==> config.mk <==
export PLATFORM = asap7
export DESIGN_NAME = idex_skid_reg
export DESIGN_NICKNAME = d
export VERILOG_FILES = /design/src/rtl/idex_skid_reg.sv
export SDC_FILE = /design/constraint.sdc
export NUM_CORES = 1
export LEC_CHECK = 0
export ABC_AREA = 1
export BUFFER_PORTS_ARGS = -buffer_cell BUFx2_ASAP7_75t_R
export CAP_MARGIN = 20
export CORE_ASPECT_RATIO = 2
export CORE_MARGIN = 0.75
export CORE_UTILIZATION = 25
export CORNER = TC
export DETAILED_ROUTE_END_ITERATION = 8
export PLACE_DENSITY = 0.56
export SLEW_MARGIN = 20
export SYNTH_ARGS = -nofsm -noshare
export SYNTH_HDL_FRONTEND = slang
export SYNTH_SLANG_ARGS = --single-unit
==> constraint.sdc <==
# times in ps, capacitances in fF
create_clock -name clk_i -period 850 [get_ports clk_i]
set_clock_uncertainty 5 [all_clocks]
set_input_delay 170 -clock clk_i [delete_from_list [all_inputs] [get_ports clk_i]]
set_output_delay 170 -clock clk_i [all_outputs]
set_load 0.5 [all_outputs]
==> src/rtl/idex_skid_reg.sv <==
// idex_skid_reg: parametrised ID/EX pipeline register with valid/ready flow control.
//
// A two-entry skid buffer sits between decode and execute: the main entry drives
// the outputs and the skid entry absorbs one item when EX stalls. Because
// in_ready_o depends only on registered state, there is no combinational path
// from the EX side back to ID. Flush kills all held entries. A saturating counter
// records the cycles in which EX was ready but received a bubble.
//
// Ports:
//   clk_i          clock, rising edge
//   rst_i          asynchronous active-high reset
//   flush_i        synchronous kill of all held entries
//   in_valid_i     upstream offers payload
//   in_ready_o     block can accept payload this cycle
//   in_ctrl_i      control payload  [CTRL_W]
//   in_data_i      data payload     [DATA_W]
//   out_valid_o    payload presented to EX
//   out_ready_i    EX consumes payload this cycle
//   out_ctrl_o     control to EX, BUBBLE_CTRL when out_valid_o=0
//   out_data_o     data to EX, holds its last value when invalid
//   bubble_count_o saturating count of bubble cycles seen by a ready EX
//   bubble_clr_i   synchronous clear of bubble_count_o

module idex_skid_reg #(
  parameter int unsigned          DATA_W      = 32,
  parameter int unsigned          CTRL_W      = 16,
  parameter logic [CTRL_W-1:0]    BUBBLE_CTRL = '0,
  parameter int unsigned          CNT_W       = 16
) (
  input  logic              clk_i,
  input  logic              rst_i,
  input  logic              flush_i,
  input  logic              in_valid_i,
  output logic              in_ready_o,
  input  logic [CTRL_W-1:0] in_ctrl_i,
  input  logic [DATA_W-1:0] in_data_i,
  output logic              out_valid_o,
  input  logic              out_ready_i,
  output logic [CTRL_W-1:0] out_ctrl_o,
  output logic [DATA_W-1:0] out_data_o,
  output logic [CNT_W-1:0]  bubble_count_o,
  input  logic              bubble_clr_i
);

  // Occupancy is encoded directly by {m_valid, s_valid}.
  typedef enum logic [1:0] {
    StEmpty = 2'b00,
    StBad   = 2'b01,
    StOne   = 2'b10,
    StTwo   = 2'b11
  } state_e;

  logic              m_valid_q, m_valid_d;
  logic              s_valid_q, s_valid_d;
  logic [CTRL_W-1:0] m_ctrl_q, m_ctrl_d;
  logic [CTRL_W-1:0] s_ctrl_q, s_ctrl_d;
  logic [DATA_W-1:0] m_data_q, m_data_d;
  logic [DATA_W-1:0] s_data_q, s_data_d;
  logic [CNT_W-1:0]  cnt_q, cnt_d;

  state_e state;
  logic   accept;
  logic   consume;

  assign state   = state_e'({m_valid_q, s_valid_q});
  assign accept  = in_valid_i & in_ready_o;
  assign consume = m_valid_q & out_ready_i;

  assign in_ready_o     = ~s_valid_q;
  assign out_valid_o    = m_valid_q;
  assign out_ctrl_o     = m_valid_q ? m_ctrl_q : BUBBLE_CTRL;
  assign out_data_o     = m_data_q;
  assign bubble_count_o = cnt_q;

  always_comb begin
    m_valid_d = m_valid_q;
    s_valid_d = s_valid_q;
    m_ctrl_d  = m_ctrl_q;
    s_ctrl_d  = s_ctrl_q;
    m_data_d  = m_data_q;
    s_data_d  = s_data_q;

    if (flush_i) begin
      // Payload registers are left alone; only the valid bits are killed.
      m_valid_d = 1'b0;
      s_valid_d = 1'b0;
    end else begin
      unique case (state)
        StEmpty: begin
          if (accept) begin
            m_valid_d = 1'b1;
            m_ctrl_d  = in_ctrl_i;
            m_data_d  = in_data_i;
          end
        end
        StOne: begin
          if (accept && consume) begin
            m_ctrl_d = in_ctrl_i;
            m_data_d = in_data_i;
          end else if (accept) begin
            s_valid_d = 1'b1;
            s_ctrl_d  = in_ctrl_i;
            s_data_d  = in_data_i;
          end else if (consume) begin
            m_valid_d = 1'b0;
          end
        end
        StTwo: begin
          // in_ready_o is low here, so only the drain direction can move.
          if (consume) begin
            s_valid_d = 1'b0;
            m_ctrl_d  = s_ctrl_q;
            m_data_d  = s_data_q;
          end
        end
        default: begin
          m_valid_d = m_valid_q;
        end
      endcase
    end
  end

  always_comb begin
    cnt_d = cnt_q;
    if (bubble_clr_i) begin
      cnt_d = '0;
    end else if (out_ready_i && !m_valid_q && (cnt_q != {CNT_W{1'b1}})) begin
      cnt_d = cnt_q + 1'b1;
    end
  end

  always_ff @(posedge clk_i or posedge rst_i) begin
    if (rst_i) begin
      m_valid_q <= 1'b0;
      s_valid_q <= 1'b0;
      m_ctrl_q  <= BUBBLE_CTRL;
      s_ctrl_q  <= BUBBLE_CTRL;
      m_data_q  <= '0;
      s_data_q  <= '0;
      cnt_q     <= '0;
    end else begin
      m_valid_q <= m_valid_d;
      s_valid_q <= s_valid_d;
      m_ctrl_q  <= m_ctrl_d;
      s_ctrl_q  <= s_ctrl_d;
      m_data_q  <= m_data_d;
      s_data_q  <= s_data_d;
      cnt_q     <= cnt_d;
    end
  end

  // Skid content is always younger than main, so skid valid without main is illegal.
  skid_without_main_a : assert property (@(posedge clk_i) disable iff (rst_i)
    !(!m_valid_q && s_valid_q))
    else $error("skid entry valid while main entry empty");

endmodule

==> metrics.txt, run 1 <==
Crit Path Max Fanout 18; CTS root buffer BUFx8; GRT Overall Usage 5.66%; n_diodes 0; most area-hungry cell type in the Yosys netlist DFFASRHQNx1; number of buffers created by CTS 17; Pwr Total 0.545 mW; CORE AREA 351 um2; HPWL after detailed placement 1260 um; #FFs+latches synth 114; Layout area overhead 27.6%; crit path capture type output pin; Most used DFF post-synth DFFASRHQNx1; number of setup violations in the final report 0; Worst-Margin Slew 207 ps; first drt pass iteration count 3; ranking of synthesized cells by area DFFASRHQNx1, NOR2x1, AO21x1; smallest hold slack 56.1 ps; Startpoint Class flip-flop; first-pass GRT wire length 2910 um; Port Buffers 119; setup TNS 0 ps; mean post-synth cell area 0.140 um2; number of global-route vias before repair 5765; share of post-route cells with drive strength above 1 20.9%; ANT nets after route 0; post-detailed-route wirelength per cell 1.74 um; die area 417 um2; Post-Syn Area 88.7 um2; worst vdd ir 0.00142 V; worst slew margin relative to its limit 35.5%; Synth cell types 24; die height 28.1 um; outcome complete, no violations; P per Cell Area 4820 nW/um2; GPL Wtd Cong 0.541; Vias 5991; # hold bufs at CTS 0; number of I/O pins 120; largest net degree at the start of global routing 97; CP required 675 ps; CTS tree done; MaxCap Viol Count 0; post-route DRC violation count 0; static leakage 73.2 nW; Setup CP Type flip-flop to output pin; fin crit period 432 ps; sequential share of the synthesized area 48.7%; CTS sink cnt 114; Initial Utilization 25.2%; crit path DAT 257 ps; area fraction of the dominant cell type after synthesis 48.7%; initial drt markers 145; RSZ-0062 raised after global routing false; asr flop ratio synth 100%; final worst path period share 50.8%; CTS Buffer Depth 2; Slew Limit Fails 0; Setup Buffers After CTS 0; nets 911; DIE WIDTH 14.8 um; grt ovf 0; H-tree depth 4; site row count 98; FMAX 2.31 GHz; later-pin clock latency in the skew report 78 ps; Syn Inst Count 634; drt total wl 1860 um; Synth Warn # 1; Worst-path clk slew 12 ps; post-CTS sizing 0; vias per cell 5.63; Hold Crit Class flip-flop to flip-flop; count of final hold-check violations 0
==> synth_stat cells (4+ instances only) <==
library cell and instances:
AND2x2 9, DFFASRHQNx1 114, NOR3x1 4, NOR2x1 181, XOR2x2 4, INVx1 60, NAND2x1 26, AO21x1 146
BUFx2 20, AOI21x1 15, OAI21x1 15, BUFx3 8, BUFx6f 4, BUFx4f 4, NAND3x1 8
==> flip-flops by register name (all words and copies together), names as in the netlist <==
register and flops:
s_data_q 32, s_valid_q 1, m_ctrl_q 16, s_ctrl_q 16, out_data_o 32, out_valid_o 1
bubble_count_o 16
==> final timing paths <==
path	end	slack (ps)	cells after the start	startpoint
max	out_ctrl_o[9]	418	3	out_valid_o
min	bubble_count_o[2]	56	1	bubble_count_o[2]
max reg2reg	m_ctrl_q[11]	466	6	s_valid_q
max in group asynchronous	s_data_q[4]	563	4	rst_i
min reg2reg	bubble_count_o[2]	56	1	bubble_count_o[2]
min in group asynchronous	s_valid_q	106	2	rst_i
==> layer usage <==
metal / up-vias / GRT usage [%] / wire [um]
M1: 2342 / - / -
M2: 3321 / 11.5 / 700
M3: 263 / 11.7 / 938
M4: 63 / 1.86 / 127
M5: 2 / 2.73 / 89
M6: 0 / 0 / 0
M7: - / 0 / 0
==> cells in the final DEF, fill, tap and decap left out <==
cell	synthesis	final
INVx3	0	4
BUFx16f	0	18
XOR2x2	4	4
TIEHIx1	1	114
NAND2x1	26	26
OR3x1	1	1
BUFx3	8	4
BUFx6f	4	2
NAND3x1	8	8
INVx5	0	1
INVx6	0	1
INVx1	60	59
NOR3x2	1	1
OA21x2	2	2
BUFx8	0	1
AOI21x1	15	15
OAI21x1	15	15
AND3x1	3	3
NOR2x2	3	3
AND2x2	9	9
BUFx10	0	4
INVx4	2	7
NOR2x1	181	181
AO32x1	1	1
AO21x1	146	146
DFFASRHQNx1	114	114
BUFx2	20	119
NOR3x1	4	4
NAND2x2	2	2
==> worst max-delay path, cell delays in order (launching register included) <==
cell	delay [ps]
DFFASRHQNx1	68
BUFx3	50
NOR2x1	25
BUFx2	24
==> kinds of logic after synthesis <==
| group | Yosys count | share of synthesized area [%] |
|---|---|---|
| DFF | 114 | 48.7 |
| buffers and inverters | 98 | 6.77 |
| AOI/OAI and AO/OA | 179 | 18.7 |
| and+or+nand+nor | 238 | 25.0 |
| xor gates and xnor gates | 4 | 0.723 |
| other | 1 | 0.0493 |
==> report_power, final <==
group          internal [mW]  switching (mW)
logic                 0.0540          0.0451
registers              0.175          0.0287
clock network          0.158          0.0846
total                  0.387           0.158
==> area by class of cell <==
type | instances | area [um2]
fillers | 1661 | 238
flip-flops and latches | 114 | 43.2
inverters | 62 | 2.83
well taps | 196 | 5.72
clock buffers | 21 | 6.12
repair buffers | 127 | 9.96
clock inverters | 10 | 0.875
tie cells | 114 | 4.99
multi-input cells | 421 | 39.4
==> stage by stage <==
step | setup WS (ps) | std cells | cell area, um2 | utilization, %
after floorplan | 370 | 747 | 93.6 | -
after global placement | 443 | 1032 | 105 | 30.0
after detailed placement | 441 | 1032 | 105 | 30.0
after CTS | 411 | 1063 | 112 | 32.0
after global routing | 403 | 1065 | 113 | 32.2
final | 418 | 1065 | 113 | 32.2
(Power assumes the default switching activity.)
==> run 2: changes to the inputs <==
Clock period 850 ps to 400 ps, I/O delays scaled along.
==> metrics.txt, run 2 (synthesis gave the netlist of run 1 again) <==
Worst path max stage delay 86 ps; drt total wl 1930 um; Worst-Margin Slew 164 ps; CP max-delay cell DFFASRHQNx1; setup TNS 0 ps; post-layout util 32.3%; Design Area, Final 113 um2; number of buffers created by CTS 17; share of post-route cells with drive strength above 1 21.5%; Startpoint Class flip-flop; final worst slack 44.5 ps; Setup CP Type flip-flop to output pin; worst slack at placement 87.3 ps; commonest non-fill, non-tap cell in the layout NOR2x1; GPL Wtd Cong 0.542; site row count 98; HPWL after detailed placement 1350 um; CORE AREA 351 um2; number of I/O pins 120; slack of the worst reg-to-reg path 86 ps; crit path DAT 271 ps; nets 916; MaxCap Viol Count 0; CP required 315 ps; CTS root buffer BUFx8; Post-DP Area 106 um2; number of global-route vias before repair 5945; post-CTS sizing 0; Reg2Reg Capture Point m_ctrl_q[2]; later-pin clock latency in the skew report 80 ps; count of final hold-check violations 0; vias per cell 5.59; CTS tree done; fin crit period 356 ps; H-tree depth 4; Crit Path Max Fanout 14; commonest cells after routing, fill and taps aside NOR2x1, AO21x1, BUFx2, DFFASRHQNx1, TIEHIx1; Reg2Reg Launch Point out_valid_o; first drt pass iteration count 3; FMAX 2.81 GHz; GRT Overall Usage 5.93%; ANT nets after route 0; Layout area overhead 27.9%; smallest hold slack 14.0 ps; Vias 5985; Setup Buffers After CTS 0; CTS sink cnt 114; grt ovf 0; outcome complete, no violations; R2R cell count 7; worst slew margin relative to its limit 48.7%; P per Cell Area 10300 nW/um2; number of fill cells 1676; post-route DRC violation count 0; worst vdd ir 0.00333 V; post-detailed-route wirelength per cell 1.80 um; DIE WIDTH 14.8 um; Hold Crit Class input pin to async pin; largest net degree at the start of global routing 97; static leakage 73.8 nW; Port Buffers 119; die height 28.1 um; Initial Utilization 25.2%; crit path capture type output pin; Slew Limit Fails 0; crit-path cells BUFx3 > NOR2x1 > BUFx2; number of setup violations in the final report 0; die area 417 um2; n_diodes 0; first-pass GRT wire length 3040 um; # hold bufs at CTS 0; crit path from out_valid_o; final worst path period share 88.9%; initial drt markers 94; RSZ-0062 raised after global routing false; Worst-path clk slew 13 ps; CTS Buffer Depth 2
run 2: where the power goes:
part           total (mW)  internal (mW)  switching [mW]  leakage (nW)
combinational       0.212          0.115          0.0970          43.7
sequential          0.434          0.373          0.0619          19.4
clock               0.517          0.328           0.189          10.8
run 2: worst max-delay path by stage:
stage | to | slack [ps] | cells past startpoint
final | out_ctrl_o[7] | 44 | 3
after global placement | bubble_count_o[15] | 93 | 7
after global routing | out_ctrl_o[7] | 26 | 3
after floorplan | bubble_count_o[0] | 10 | 1
after detailed placement | out_data_o[12] | 87 | 7
after CTS | out_ctrl_o[10] | 37 | 3
run 2: cell type report:
class,count,area (um2),share of cell area (%)
sequential,114,43.2,38.1
tie,114,4.99,4.39
clock buffer,20,5.89,5.19
tap,196,5.72,5.04
multi-input combinational,421,39.4,34.7
inverter,62,2.83,2.49
timing repair buffer,132,10.2,9.01
clock inverter,12,1.20,1.05
run 2: critical path: cells and delay by family (launching register included):
kind                   cells  cell delay [ps]
DFF                        1               86
buffers and inverters      2               72
and+or+nand+nor            1               23
run 2: through the flow:
step                cells  power (mW)
global route         1071        1.21
finish               1071        1.16
CTS                  1071        1.18
floorplan             747       0.597
global placement     1039       0.651
detailed placement   1039       0.653
run 2: per-layer routing:
layer  GRT usage, %  wire (um)  vias up
M7                0          0        -
M6                0          0        0
M3             12.6       1000      243
M5             2.03         61        0
M1                -          -     2353
M2             12.3        747     3335
M4             2.05        118       54
==> run 3: changes to the inputs <==
Settings changed: PLACE_DENSITY 0.56 to 0.51.
==> metrics.txt, run 3 (synthesis gave the netlist of run 1 again) <==
Layout area overhead 27.5%; FMAX 2.76 GHz; Hold Crit Class input pin to async pin; WL M3 990 um; slack of the worst reg-to-reg path 70 ps; H-tree depth 4; final worst path period share 90.6%; worst slew margin relative to its limit 29.1%; number of global-route vias before repair 5941; CTS tree done; Port Buffers 119; crit-path cells BUFx3 > NOR2x1 > BUFx2; critical path endpoint out_ctrl_o[9]; smallest hold slack 10.4 ps; CTS sink cnt 114; Worst path max stage delay 86 ps; DIE WIDTH 14.8 um; outcome complete, no violations; number of buffers created by CTS 17; GRT Overall Usage 5.93%; Int Pwr 0.787 mW; Psw 0.347 mW; CP required 315 ps; crit path capture type output pin; ANT nets after route 0; setup TNS 0 ps; commonest non-fill, non-tap cell in the layout NOR2x1; Slew Limit Fails 0; number of setup violations in the final report 0; part of the power in registers 38.3%; RSZ-0062 raised after global routing false; later-pin clock latency in the skew report 79 ps; post-CTS sizing 0; first drt pass iteration count 3; number of fill cells 1674; share of post-route cells with drive strength above 1 21.4%; count of final hold-check violations 0; Crit Path Max Fanout 14; post-route M2 wirelength 728 um; WP buf/inv 2; CORE AREA 351 um2; largest net degree at the start of global routing 97; nets 916; Worst-Margin Slew 227 ps; Initial Utilization 25.2%; crit path from out_valid_o; worst slack at placement 83.0 ps; number of I/O pins 120; number of stages on the worst setup path 3; FF+latch area 43.2 um2; CTS Buffer Depth 2; initial drt markers 125; post-detailed-route wirelength per cell 1.79 um; fin crit period 362 ps; commonest cells after routing, fill and taps aside NOR2x1, AO21x1, BUFx2, DFFASRHQNx1, TIEHIx1; Multi-input gate area 39.4 um2; R2R cell count 6; Combinational Power Share 18.5%; drt total wl 1910 um; worst vdd ir 0.00322 V; CP max-delay cell DFFASRHQNx1; Setup CP Type flip-flop to output pin; site row count 98; vias per cell 5.63; Vias 6024; post-route DRC violation count 0; die area 417 um2; n_diodes 0; # hold bufs at CTS 0; grt ovf 0; HPWL after detailed placement 1330 um; die height 28.1 um; Setup Buffers After CTS 0; P per Cell Area 10000 nW/um2; Worst-path clk slew 12 ps; Startpoint Class flip-flop; kind of cell adding the most delay to the critical path flip-flops; post-layout util 32.2%; Reg2Reg Capture Point m_ctrl_q[15]; crit path DAT 277 ps; Reg2Reg Launch Point out_valid_o; Sw Share 30.6%; part of the power in the clock network 43.2%; first-pass GRT wire length 3040 um; routed wl M4 124 um; CTS root buffer BUFx8; final worst slack 37.6 ps; MaxCap Viol Count 0; GPL Wtd Cong 0.542; static leakage 72.8 nW
-- run 3: cell count changes in the layout (fill, tap and decap cells not counted), sizes merged --
cell	delta
CKINVDC	+1
BUF	-3
INV	+1
-- run 3: metal layers --
metal / part of all wire [%] / up-vias / GRT usage, %
M5: 3.6 / 0 / 2.41
M1: - / 2352 / -
M7: 0 / - / 0
M6: 0 / 0 / 0
M3: 52 / 251 / 12.5
M2: 38 / 3366 / 12.2
M4: 6.5 / 55 / 1.90
-- run 3: layout make-up --
type / count / share of cell area (%)
tie: 114 / 4.41
sequential: 114 / 38.2
clock inverter: 14 / 1.35
inverter: 62 / 2.50
multi-input combinational: 421 / 34.9
timing repair buffer: 132 / 8.89
clock buffer: 17 / 4.69
tap: 196 / 5.06
-- run 3: worst min path at each step --
stage,cells after the start,endpoint,startpoint
global route,2,s_data_q[13],rst_i
detailed placement,1,bubble_count_o[2],bubble_count_o[2]
global placement,1,bubble_count_o[2],bubble_count_o[2]
CTS,2,s_data_q[13],rst_i
finish,2,s_data_q[13],rst_i
floorplan,1,bubble_count_o[2],bubble_count_o[2]
-- run 3: worst register-to-register path, stage by stage (launching register included) --
cell         delay [ps]
DFFASRHQNx1          86
INVx4                20
NAND2x2              16
BUFx6f               58
NOR2x1               87
AO21x1               28
AO21x1               21
-- run 3: per-stage QoR --
stage	total power, mW	area, um2	std cells
finish	1.13	113	1070
global route	1.18	113	1070
CTS	1.15	113	1070
detailed placement	0.650	106	1039
global placement	0.649	106	1039
floorplan	0.597	93.6	747
-- run 3: power groups by stage --
stage               Sequential (mW)  Combinational (mW)  Clock (mW)
detailed placement            0.439               0.211           0
CTS                           0.435               0.212       0.501
finish                        0.434               0.210       0.490
floorplan                     0.433               0.163           0
global route                  0.440               0.225       0.514
global placement              0.439               0.211           0
